===== src/rtl/pipeline_stall_controller_if.sv =====
// pipeline_stall_controller_if: stall/flush control bundle between ID-stage hazard sources and the pipeline sequencer
interface pipeline_stall_controller_if;
  logic        hz_load_stall;
  logic        branch_taken;
  logic        md_start;
  logic        md_read;
  logic        pc_enable;
  logic        ifid_enable;
  logic        ifid_flush;
  logic        idex_nop;
  logic        md_issue;
  logic        md_busy;
  logic        md_done;
  logic [15:0] stall_count;
  modport master (
    output hz_load_stall, branch_taken, md_start, md_read,
    input  pc_enable, ifid_enable, ifid_flush, idex_nop, md_issue, md_busy, md_done, stall_count
  );
  modport slave (
    input  hz_load_stall, branch_taken, md_start, md_read,
    output pc_enable, ifid_enable, ifid_flush, idex_nop, md_issue, md_busy, md_done, stall_count
  );
endinterface


===== src/rtl/pipeline_stall_controller.sv =====
// pipeline_stall_controller: merges load-use, branch and MULT/DIV hazards into PC/IF/ID/ID/EX strobes; PIPE_DELAY_SLOT_EN keeps the branch delay slot
module pipeline_stall_controller #(
  parameter int MD_LATENCY = 32,
  parameter int CNT_W      = 6
) (
  input  logic                        clk,
  input  logic                        reset,
  pipeline_stall_controller_if.slave  bus
);
  typedef enum logic {IDLE, BUSY} state_t;
  state_t           state;
  logic [CNT_W-1:0] md_cnt_q, md_cnt_d;
  logic             md_done_q, md_done_d;
  logic [15:0]      stall_count_q, stall_count_d;
  logic             md_stall, stall;
  // HI/LO occupancy state, stall merging with priority, and next-state of all registers
  always_comb begin
    state         = (md_cnt_q != '0) ? BUSY : IDLE;
    md_stall      = (state == BUSY) & (bus.md_start | bus.md_read);
    stall         = md_stall | bus.hz_load_stall;
    bus.pc_enable   = ~reset & ~stall;
    bus.ifid_enable = ~reset & ~stall;
    bus.idex_nop    = reset | stall;
`ifdef PIPE_DELAY_SLOT_EN
    bus.ifid_flush  = 1'b0;
`else
    bus.ifid_flush  = ~reset & ~stall & bus.branch_taken;
`endif
    bus.md_issue    = ~reset & (state == IDLE) & bus.md_start & ~bus.hz_load_stall;
    bus.md_busy     = (state == BUSY);
    bus.md_done     = md_done_q;
    bus.stall_count = stall_count_q;
    md_cnt_d      = bus.md_issue ? CNT_W'(MD_LATENCY) : (state == BUSY) ? md_cnt_q - 1'b1 : '0;
    md_done_d     = (md_cnt_q == CNT_W'(1));
    stall_count_d = (~bus.pc_enable && stall_count_q != 16'hFFFF) ? stall_count_q + 16'd1 : stall_count_q;
  end
  // Register update; reset aborts any MULT/DIV in flight so no done pulse follows
  always_ff @(posedge clk or posedge reset) begin
    if (reset) begin
      md_cnt_q      <= '0;
      md_done_q     <= 1'b0;
      stall_count_q <= '0;
    end else begin
      md_cnt_q      <= md_cnt_d;
      md_done_q     <= md_done_d;
      stall_count_q <= stall_count_d;
    end
  end
endmodule

===== src/flat_wrapper.sv =====
// flat-port wrapper written by rule: the top's interface ports become plain ports
module pipeline_stall_controller_flat 
#(
  parameter int MD_LATENCY = 32,
  parameter int CNT_W      = 6
)
  (clk, reset, bus_hz_load_stall, bus_branch_taken, bus_md_start, bus_md_read, bus_pc_enable, bus_ifid_enable, bus_ifid_flush, bus_idex_nop, bus_md_issue, bus_md_busy, bus_md_done, bus_stall_count);
  pipeline_stall_controller_if bus_i ();
  input  logic clk;
  input  logic reset;
  input wire logic [$bits(bus_i.hz_load_stall)-1:0] bus_hz_load_stall;
  input wire logic [$bits(bus_i.branch_taken)-1:0] bus_branch_taken;
  input wire logic [$bits(bus_i.md_start)-1:0] bus_md_start;
  input wire logic [$bits(bus_i.md_read)-1:0] bus_md_read;
  output wire logic [$bits(bus_i.pc_enable)-1:0] bus_pc_enable;
  output wire logic [$bits(bus_i.ifid_enable)-1:0] bus_ifid_enable;
  output wire logic [$bits(bus_i.ifid_flush)-1:0] bus_ifid_flush;
  output wire logic [$bits(bus_i.idex_nop)-1:0] bus_idex_nop;
  output wire logic [$bits(bus_i.md_issue)-1:0] bus_md_issue;
  output wire logic [$bits(bus_i.md_busy)-1:0] bus_md_busy;
  output wire logic [$bits(bus_i.md_done)-1:0] bus_md_done;
  output wire logic [$bits(bus_i.stall_count)-1:0] bus_stall_count;
  assign bus_i.hz_load_stall = bus_hz_load_stall;
  assign bus_i.branch_taken = bus_branch_taken;
  assign bus_i.md_start = bus_md_start;
  assign bus_i.md_read = bus_md_read;
  assign bus_pc_enable = bus_i.pc_enable;
  assign bus_ifid_enable = bus_i.ifid_enable;
  assign bus_ifid_flush = bus_i.ifid_flush;
  assign bus_idex_nop = bus_i.idex_nop;
  assign bus_md_issue = bus_i.md_issue;
  assign bus_md_busy = bus_i.md_busy;
  assign bus_md_done = bus_i.md_done;
  assign bus_stall_count = bus_i.stall_count;
  pipeline_stall_controller #(.MD_LATENCY(MD_LATENCY), .CNT_W(CNT_W)) u_core (.clk(clk), .reset(reset), .bus(bus_i));
endmodule

===== config.mk =====
export PLATFORM = ihp-sg13g2
export DESIGN_NAME = pipeline_stall_controller_flat
export DESIGN_NICKNAME = d
export VERILOG_FILES = /design/src/rtl/pipeline_stall_controller_if.sv /design/src/rtl/pipeline_stall_controller.sv /design/src/flat_wrapper.sv
export SDC_FILE = /design/constraint.sdc
export NUM_CORES = 1
export LEC_CHECK = 0
export BUFFER_PORTS_ARGS = -buffer_cell sg13g2_buf_2
export CAP_MARGIN = 20
export CORE_MARGIN = 24
export CORE_UTILIZATION = 30
export DETAILED_ROUTE_END_ITERATION = 7
export PLACE_DENSITY = 0.62
export SETUP_SLACK_MARGIN = 0.15
export SYNTH_ARGS = -nofsm -noshare
export SYNTH_HDL_FRONTEND = slang
export SYNTH_SLANG_ARGS = --single-unit

===== constraint.sdc =====
create_clock -name clk -period 1.9 [get_ports clk]
set_clock_uncertainty 0.15 [all_clocks]
set_input_delay 0 -clock clk [delete_from_list [all_inputs] [get_ports clk]]
set_output_delay 0 -clock clk [all_outputs]
set_load 0.01 [all_outputs]

* Word level (Yosys, flattened, before mapping)
Index checks and enable logic that the tools add are counted.
** Word-level totals
- Register bits :: 23
- Output and inout bits :: 23
** Operators by class
- Muxes and demuxes :: 3
- Reduce and logical (&&, ||, !) cells :: 2
- Equal/unequal tests :: 2
- Bitwise gates (word level) :: 14
- $add $sub $neg :: 2
** Operators by type and width (count)
- $add 16x1->16 const B :: 1
- $ne 16x16->1 const B :: 1
- $mux 6 :: 2
- $and 1x1->1 :: 6
- $eq 6x1->1 const B :: 1
- $reduce_bool 6->1 :: 1
- $sub 6x1->6 const B :: 1
- $not 1->1 :: 5
- $or 1x1->1 :: 3
- $logic_and 1x1->1 :: 1
- $mux 1 :: 1

* Depth between registers and ports, before layout
Gate-level depths: netlist of run 1.
- Depth in word-level cells :: 8
- Mapped depth :: 5
- Mapped depth without buffers :: 4

* Worst setup path after synthesis of run 1
OpenSTA, ideal clock, no wires.
- Path kind :: reg2reg
- Start :: register u_core.stall_count_q[4] (netlist: u_core.bus.stall_count[4])
- End :: register u_core.stall_count_q[14] (netlist: u_core.bus.stall_count[14])
- Path buffers :: 1
- Setup slack :: 0.629 ns
- Arrival time :: 1.002 ns
- Data required time :: 1.631 ns
- Clock period less this slack :: 1.271 ns
- Stages on the path, launching flop included :: 6
- Path through :: dfrbpq_1 and4_1 buf_8 and4_2 nand4_1 mux2_1
** On the way
- Longest elaborated chain between the ends :: 2
- Elaborated cells between the ends (all ways) :: 3
** Ends and longest elaborated chain
- start: declaration :: RTL line pipeline_stall_controller.sv:14 : logic [15:0] stall_count_q, stall_count_d;
- start signal: assignment :: RTL line pipeline_stall_controller.sv:46 : stall_count_q <= stall_count_d;
- branches (longest 2 deep; another with $add 16x1->16)
Parallel ways; which one is timed is not known.
A chain may end at the register's enable or synchronous reset.

* Worst setup path after layout of run 1
- Start :: register u_core.md_cnt_q[4]
- End :: register u_core.stall_count_q[10] (netlist: u_core.bus.stall_count[10])
** On the way
- Longest elaborated chain between the ends :: 8
** Ends and longest elaborated chain
- start: declaration :: RTL line pipeline_stall_controller.sv:12 : logic [CNT_W-1:0] md_cnt_q, md_cnt_d;
- start signal: assignment :: RTL line pipeline_stall_controller.sv:44 : md_cnt_q <= md_cnt_d;
- $reduce_bool 6->1 :: RTL line pipeline_stall_controller.sv:18 : state = (md_cnt_q != '0) ? BUSY : IDLE;
- $mux 1 :: RTL line pipeline_stall_controller.sv:18
- $and 1x1->1 :: RTL line pipeline_stall_controller.sv:19 : md_stall = (state == BUSY) & (bus.md_start | bus.md_read);
- $or 1x1->1 :: RTL line pipeline_stall_controller.sv:20 : stall = md_stall | bus.hz_load_stall;
- $not 1->1 :: RTL line pipeline_stall_controller.sv:21 : bus.pc_enable = ~reset & ~stall;
- $and 1x1->1 :: RTL line pipeline_stall_controller.sv:21
- $not 1->1 :: RTL line pipeline_stall_controller.sv:35 : stall_count_d = (~bus.pc_enable && stall_count_q != 16'hFFFF) ? stall_count_q + 16'd1 : stall_count_q;
- $logic_and 1x1->1 :: RTL line pipeline_stall_controller.sv:35
Every way passes these cells.

==> results of run 1 <==
[layer usage]
layer,routed length (microns),global-route usage,vias up
Metal5,0,0,-
Metal3,1758,0.05432,6
Metal1,-,-,491
Metal2,2084,0.07537,387
Metal4,19,0,0
[how the worst max path moves through the flow]
stage | start | endpoint | slack, ns
final | u_core.md_cnt_q[4] | u_core.bus.stall_count[10] | 0.39
after global routing | u_core.md_cnt_q[4] | u_core.bus.stall_count[10] | 0.24
after CTS | u_core.md_cnt_q[4] | u_core.bus.stall_count[10] | 0.39
after detailed placement | u_core.md_cnt_q[4] | u_core.bus.stall_count[10] | 0.40
after global placement | u_core.md_cnt_q[2] | u_core.bus.stall_count[10] | 0.48
after floorplan | u_core.bus.stall_count[4] | u_core.bus.stall_count[14] | 0.63
[area by class of cell]
type | count | area [sq um]
Clock inverter | 1 | 5.443
Clock buffer | 5 | 72.58
Inverter | 7 | 38.10
Fill cell | 416 | 4144
Multi-Input combinational cell | 77 | 843.7
Sequential cell | 23 | 1127
Timing Repair Buffer | 35 | 323.0
[tightest hold or removal path, cell delays in order]
cell and delay, ns:
sg13g2_buf_2 0.06, sg13g2_nor2_1 0.05, sg13g2_a221oi_1 0.17, sg13g2_a21oi_1 0.05
[state kept, by name (all words and copies together) (netlist names)]
register                count
u_core.md_cnt_q             6
u_core.bus.md_done          1
u_core.bus.stall_count     16
[through the flow]
stage	utilization	setup slack [ns]	instances	hold slack [ns]
6_report	0.3677	0.3904	148	0.02224
5_1_grt	0.3677	0.2407	148	0.03986
4_1_cts	0.3677	0.3947	148	0.01154
3_5_place_dp	0.3508	0.4029	140	0.05215
3_3_place_gp	0.3508	0.4834	140	0.04755
2_1_floorplan	-	0.6295	111	-0.07929
[repair_timing]
item,CTS,global route
hold buffers,2,0
endpoints found under the setup margin,0,0
endpoints found under the hold margin,1,0
setup buffers,0,0
[synthesized netlist by cell type, drive strengths merged (3+ instances only)]
master and instances:
a21oi 3, and2 5, and4 6, buf 4, dfrbpq 23, inv 7, mux2 3, nand2 6
nand3 4, nand4 10, nor2 6, nor3 3, o21ai 7, xnor2 8
[power by group through the flow]
stage | logic [mW] | registers [mW] | clock network [mW]
after floorplan | 0.237 | 0.949 | 0
after global placement | 0.376 | 0.943 | 0
after detailed placement | 0.384 | 0.949 | 0
after CTS | 0.390 | 0.942 | 0.209
after global routing | 0.431 | 0.954 | 0.227
final | 0.380 | 0.940 | 0.202
[cells by family (layout without fill, tap and decap cells)]
logic type	Yosys count	after routing
compound gates	14	14
simple gates	51	51
buf+inv	11	48
mux	3	3
flops	23	23
xor+xnor	9	9
==> results.txt, run 1 <==
----------------------------------------------------
[Status]
  Outcome ... complete, no violations

[Placement]
  Placer Congestion ... 0.5040
  Detailed placer's ending HPWL ... 3129 microns
  Post-detailed-placement cell area ... around 0.0023 sq mm
  PortBufs ... 28

[STA]
  Final Max Slew Viols ... 0
  Max-fanout violation count ... 0
  Maximum operating frequency ... 662.4 MHz
  Minimum clock period after layout ... 1.510 ns
  Setup repair after global routing missed its margin ... false
  Total Neg Setup Slack ... 0 ns
  Final-report setup violation count ... 0
  Number of failing hold endpoints at the final stage ... 0
  Transition at the pin with the smallest max-transition slack ... 0.4476 ns
  Headroom to the max-slew limit ... 0.8215
  Fin crit share ... 0.7945

[Global routing]
  Overall overflow remaining after global route ... 0
  Vias in the first global route ... around 900
  Number of antenna violations at the first check in global routing ... 0
  Total global-route track usage ... 0.03186
  Largest net degree at the start of global routing ... 9
  Global-route wire length before repair ... 5968 microns

[Floorplanning]
  DIE AREA ... 0.01710 sq mm
  Area of the core region ... around 0.0066 sq mm
  Tapcells inserted ... 0
  I/O Pins ... 29
  Y dimension of the die ... 130.8 microns
  Width of the die ... ~130 microns
  Starting density of the core ... 0.3137
  Row Count ... 21

[Synthesis]
  Post-synthesis register bit count ... 23
  Part of the Yosys area used for sequential elements ... 0.5481
  Top cells by area in the synthesized netlist ... sg13g2_dfrbpq_1, sg13g2_xnor2_1, sg13g2_nand4_1
  Simple logic cell fraction of the synthesized area ... 0.2498
  Area fraction in compound gates after synthesis ... 0.07061
  Share of the synthesized area in the top cell type ... 0.5481
  Yosys warning total ... 1
  Post-synthesis instance total ... 111
  Combinational family with the most area after synthesis ... simple AND/OR/NAND/NOR gates
  Post-synthesis cell area ... 0.002056 sq mm
  Cell taking the most area after synthesis ... sg13g2_dfrbpq_1
  Count of unique library cells instantiated by Yosys ... 27
  Post-synthesis net count ... 117
  Xor/xnor cell area share of the yosys netlist ... 0.06355
  Most used flip-flop cell after synthesis ... sg13g2_dfrbpq_1
  Fraction of synthesized area in multiplexers ... 0.02648
  Mean instance size in the synthesized netlist ... 18.52 sq um

[Power]
  Power, Total ... approximately 1.5 mW
  Internal power contribution ... 1.124 mW
  Reported leakage power ... around 270 nW
  Switch share ... 0.2614
  Max IR drop VDD ... 0.002467 V
  Reported net switching power ... roughly 0.4 mW
  Part of the power in registers ... 0.618
  Clock group share of total power ... 0.133
  Power per unit of standard cell area ... between 600 and 700 mW/mm^2
  Logic gate share of total power ... 0.250

[Worst setup path]
  Sum of buffers and inverters on the critical path ... 1
  Kind of critical path ... reg -> reg
  Cell family with the largest share of critical-path delay ... compound AO/OA/AOI/OAI gates
  Cell chain of the critical path ... nor4_1 > a221oi_1 > buf_1 > nand4_1 > xnor2_1
  Worst reg-to-reg setup slack ... 0.39 ns
  Reg2reg end ... u_core.bus.stall_count[10]
  Delay of the slowest cell on the worst path ... roughly 0.40 ns
  Worst setup EP type ... register
  WP data arrival ... 1.43 ns
  Crit path required time ... 1.83 ns
  Critical Path Source Type ... register
  Slowest library cell on the worst path ... sg13g2_a221oi_1
  Critical path peak fanout ... 8
  Critical path depth in cells ... 5
  Logic depth of the worst register-to-register path ... 5
  Critical register-to-register path startpoint ... u_core.md_cnt_q[4]

[Final layout]
  Most frequent standard cell in the layout excluding fill and tap cells ... sg13g2_buf_2
  Ant. Diodes ... 0
  Area Growth Syn to Fin ... 17.21%
  Design Area, Final ... ~0.0024 sq mm
  Number of nets in the finished design ... 155
  Commonest cells after routing, fill and taps aside ... sg13g2_buf_2, sg13g2_dfrbpq_1, sg13g2_nand4_1, sg13g2_inv_1, sg13g2_xnor2_1
  Fraction of final layout cells sized beyond drive strength 1 ... 0.2297

[Hold path]
  Hold EP ... u_core.bus.stall_count[0]
  Cell count of the worst hold path ... 4
  Launch instance of the worst min-delay path ... bus_hz_load_stall
  Worst Hold Class ... in -> reg

[Routing]
  Total via count in the routed design ... 884
  Detailed-route DRC error count ... 0
  Routed wire per std cell ... 26.10 microns
  Count of TritonRoute iterations in the first routing pass ... 4
  Total detailed-routing wirelength ... 3863 microns
  Number of nets with antenna violations after routing ... 0
  Via density ... about 6
  First DRT Iteration DRCs ... between 40 and 50

[Clock network]
  CTS sink count ... 23
  Number of gates resized after cts ... 0
  Later-pin clock latency in the skew report ... roughly 0.19 ns
  Clock-pin slew of the registers on the worst-case setup and hold paths ... 0.04 ns
  Max H-tree Level ... 2
  CTS Buf Count ... 5
  Maximum clock insertion buffer count ... 2
  Root Driver ... sg13g2_buf_4
  Clock tree from TritonCTS ... built

[Run]
  Max-cap violation count ... 0

----------------------------------------------------
Note: power is estimated with default switching activity, not from simulation.
==> run 2, diff against run 1 <==
--- a/config.mk
+++ b/config.mk
@@ -10,7 +10,7 @@
 export CORE_MARGIN = 24
 export CORE_UTILIZATION = 30
 export DETAILED_ROUTE_END_ITERATION = 7
-export PLACE_DENSITY = 0.62
+export PLACE_DENSITY = 0.64
 export SETUP_SLACK_MARGIN = 0.15
 export SYNTH_ARGS = -nofsm -noshare
 export SYNTH_HDL_FRONTEND = slang
==> constraint.sdc (replaced) <==
create_clock -name clk -period 1.32 [get_ports clk]
set_clock_uncertainty 0.15 [all_clocks]
set_input_delay 0 -clock clk [delete_from_list [all_inputs] [get_ports clk]]
set_output_delay 0 -clock clk [all_outputs]
set_load 0.01 [all_outputs]
==> run 2 against run 1 <==
Compared with the run above: first-iteration DRC count up 33%; non-clock buffer count up 42; setup slack worse by 0.29 ns; sequential power up 46%; utilization up 6.2 points; via count up 23%.
==> results.txt, run 2 (same netlist as run 1, synthesis figures left out) <==
----------------------------------------------------
[Routing]
  Total via count in the routed design ... 1,087 (was 884)
  Wl on Metal2 ... 2505 microns (was 2084 microns)
  Count of TritonRoute iterations in the first routing pass ... 4 (unchanged)
  Total detailed-routing wirelength ... 4593 microns (was 3863 microns)
  Metal4 layer wire length in the routed design ... 91 microns (was 19 microns)
  Metal3 wirelength from detailed routing ... 1996 microns (was 1758 microns)
  Detailed-route DRC error count ... 0 (unchanged)
  Routed wire per std cell ... 23.92 microns (was 26.10 microns)
  Via density ... 5.661 (was 5.973)
  Number of nets with antenna violations after routing ... 0 (unchanged)
  First DRT Iteration DRCs ... 64 (was 48)

[Worst setup path]
  Worst setup EP type ... primary output (was register)
  Worst reg-to-reg setup slack ... 0.11 ns (was 0.39 ns)
  Critical path peak fanout ... 5 (was 8)
  Logic depth of the worst register-to-register path ... 6 (was 5)
  Sum of buffers and inverters on the critical path ... 1 (unchanged)
  Crit path required time ... 1.17 ns (was 1.83 ns)
  Slowest library cell on the worst path ... sg13g2_or4_1 (was sg13g2_a221oi_1)
  WP data arrival ... 1.07 ns (was 1.43 ns)
  Critical register-to-register path startpoint ... u_core.md_cnt_q[0] (was u_core.md_cnt_q[4])
  Reg2reg end ... u_core.bus.stall_count[7] (was u_core.bus.stall_count[10])
  Delay of the slowest cell on the worst path ... 0.22 ns (was 0.40 ns)
  Kind of critical path ... reg -> out (was reg -> reg)
  Cell chain of the critical path ... or4_1 > o21ai_1 > and2_2 > and2_1 > buf_2 (was nor4_1 > a221oi_1 > buf_1 > nand4_1 > xnor2_1)
  Cell family with the largest share of critical-path delay ... simple AND/OR/NAND/NOR gates (was compound AO/OA/AOI/OAI gates)
  Critical Path Source Type ... register (unchanged)

[Floorplanning]
  Width of the die ... 130.8 microns (unchanged)
  I/O Pins ... 29 (unchanged)
  Starting density of the core ... 0.3137 (unchanged)
  Tapcells inserted ... 0 (unchanged)
  Y dimension of the die ... 130.8 microns (unchanged)
  DIE AREA ... 0.01710 sq mm (unchanged)
  Area of the core region ... 0.006554 sq mm (unchanged)
  Row Count ... 21 (unchanged)

[STA]
  Final worst slack ... 0.09889 ns (was 0.3904 ns)
  Minimum clock period after layout ... between 1 and 1.5 ns
  Headroom to the max-slew limit ... 0.9064 (was 0.8215)
  Max-fanout violation count ... 0 (unchanged)
  Total Neg Setup Slack ... 0 ns (unchanged)
  Final-report setup violation count ... 0 (unchanged)
  Final Max Slew Viols ... 0 (unchanged)
  Maximum operating frequency ... 818.9 MHz
  Transition at the pin with the smallest max-transition slack ... 0.2346 ns (was 0.4476 ns)
  Setup repair after global routing missed its margin ... true (was false)
  Number of failing hold endpoints at the final stage ... 0 (unchanged)
  Fin crit share ... 0.9251

[Clock network]
  Root Driver ... sg13g2_buf_4 (unchanged)
  Clock-pin slew of the registers on the worst-case setup and hold paths ... 0.05 ns (was 0.04 ns)
  Clock tree from TritonCTS ... built (unchanged)
  Maximum clock insertion buffer count ... 2 (unchanged)
  CTS sink count ... 23 (unchanged)
  Later-pin clock latency in the skew report ... 0.20 ns (was 0.19 ns)
  Max H-tree Level ... 2 (unchanged)
  CTS Buf Count ... 5 (unchanged)

[Final layout]
  Area used by multi-input combinational logic ... 874.5 sq um (was 843.7 sq um)
  Number of inserted filler cells in the final layout ... 420 (was 416)
  Most frequent standard cell in the layout excluding fill and tap cells ... sg13g2_buf_1 (was sg13g2_buf_2)
  Final core utilization ... 0.4297 (was 0.3677)
  Area Growth Syn to Fin ... 36.98% (was 17.21%)
  Ant. Diodes ... 0 (unchanged)
  Register area ... 0.001154 sq mm (was 0.001127 sq mm)
  Fraction of final layout cells sized beyond drive strength 1 ... 0.3229 (was 0.2297)
  Max reg flops ... 16 (unchanged)
  Number of nets in the finished design ... 197 (was 155)
  Commonest cells after routing, fill and taps aside ... sg13g2_buf_1, sg13g2_buf_2, sg13g2_dfrbpq_2, sg13g2_nand4_1 (was sg13g2_buf_2, sg13g2_dfrbpq_1, sg13g2_nand4_1, sg13g2_inv_1, sg13g2_xnor2_1)

[Global routing]
  Vias in the first global route ... 1,064 (was 911)
  Metal2 Usage GRT ... 0.08944 (was 0.07537)
  Number of antenna violations at the first check in global routing ... 0 (unchanged)
  Global-route Metal4 utilization ... 0 (unchanged)
  Global-route wire length before repair ... 6897 microns (was 5968 microns)
  Global routing usage on Metal3 ... 0.05717 (was 0.05432)
  Overall overflow remaining after global route ... 0 (unchanged)
  Total global-route track usage ... 0.03573 (was 0.03186)
  Largest net degree at the start of global routing ... 9 (unchanged)
  Highest-utilization routing layer at the global route stage ... Metal2 (unchanged)

[Power]
  Reported leakage power ... 246.4 nW (was 271.3 nW)
  Power per unit of standard cell area ... 897.1 mW/mm^2 (was 631.7 mW/mm^2)
  Clock group share of total power ... 0.126 (was 0.133)
  Logic gate share of total power ... 0.332 (was 0.250)
  Internal power contribution ... 1.838 mW (was 1.124 mW)
  Max IR drop VDD ... 0.009422 V (was 0.002467 V)
  Part of the power in registers ... 0.542 (was 0.618)
  Switch share ... 0.2723 (was 0.2614)
  Reported net switching power ... 0.6878 mW (was 0.3979 mW)

[Placement]
  PortBufs ... 28 (unchanged)
  Placer Congestion ... 0.4971 (was 0.5040)
  Detailed placer's ending HPWL ... 3190 microns (was 3129 microns)
  Setup WS pre-CTS ... 0.07214 ns (was 0.4029 ns)

[Run]
  Max-cap violation count ... 0 (unchanged)

[Hold path]
  Hold EP ... u_core.bus.stall_count[0] (unchanged)
  Launch instance of the worst min-delay path ... bus_hz_load_stall (unchanged)
  Worst Hold Class ... in -> reg (unchanged)
  Cell count of the worst hold path ... 4 (unchanged)

[Status]
  Outcome ... complete, no violations (unchanged)

----------------------------------------------------
## run 2: cell count changes in the layout (fill, tap and decap cells not counted), sizes merged
| cell | delta |
|---|---|
| buf | +44 |
## run 2: worst max-delay path by stage
stage	startpoint	endpoint	slack, ns	cells after the start
2_1_floorplan	u_core.bus.stall_count[2]	u_core.bus.stall_count[14]	0.1	5
3_3_place_gp	u_core.bus.stall_count[9]	u_core.bus.stall_count[14]	0.10	4
3_5_place_dp	u_core.bus.stall_count[9]	u_core.bus.stall_count[14]	0.07	4
4_1_cts	u_core.md_cnt_q[5]	bus_ifid_flush	0.11	5
5_1_grt	u_core.md_cnt_q[3]	bus_ifid_enable	0.03	5
6_report	u_core.md_cnt_q[3]	bus_ifid_flush	0.1	5
## run 2: per-layer routing
layer	vias up	part of all wire
Metal1	580	-
Metal2	483	0.55
Metal3	24	0.43
Metal4	0	0.020
Metal5	-	0
## run 2: area by class of cell
class	instances	area share
Sequential cell	23	0.4098
Clock buffer	7	0.03093
Inverter	7	0.01353
Timing Repair Buffer	77	0.2332
Multi-Input combinational cell	77	0.3106
Clock inverter	1	0.001933
## run 2: metrics by stage
stage | hold slack, ns | instances | power [mW] | instance area [sq um]
floorplan | -0.07929 | 111 | 1.747 | 2094
global placement | 0.04754 | 147 | 1.971 | 2390
detailed placement | 0.05149 | 147 | 2.001 | 2390
CTS | -0.04127 | 179 | 2.436 | 2694
global route | 0.05623 | 192 | 2.676 | 2816
finish | 0.03601 | 192 | 2.526 | 2816
## run 2: repair_timing
item	in CTS	in global routing
hold endpoints to repair	4	0
pin swaps	12	12
hold buffers	2	0
setup buffers	22	13
setup endpoints to repair	18	20
gates resized for setup	9	7
## run 2: worst register-to-register path: stages, from the launching register on
cell	delay [ns]
sg13g2_dfrbpq_2	0.21
sg13g2_nor4_2	0.04
sg13g2_a221oi_1	0.15
sg13g2_buf_2	0.15
sg13g2_buf_2	0.10
sg13g2_nand4_1	0.16
sg13g2_xnor2_1	0.13
## run 2: power by group through the flow
stage | clock (mW) | combinational, mW | sequential [mW]
global placement | 0 | 0.588 | 1.38
finish | 0.318 | 0.839 | 1.37
floorplan | 0 | 0.351 | 1.40
global route | 0.357 | 0.935 | 1.38
detailed placement | 0 | 0.601 | 1.40
CTS | 0.328 | 0.729 | 1.38
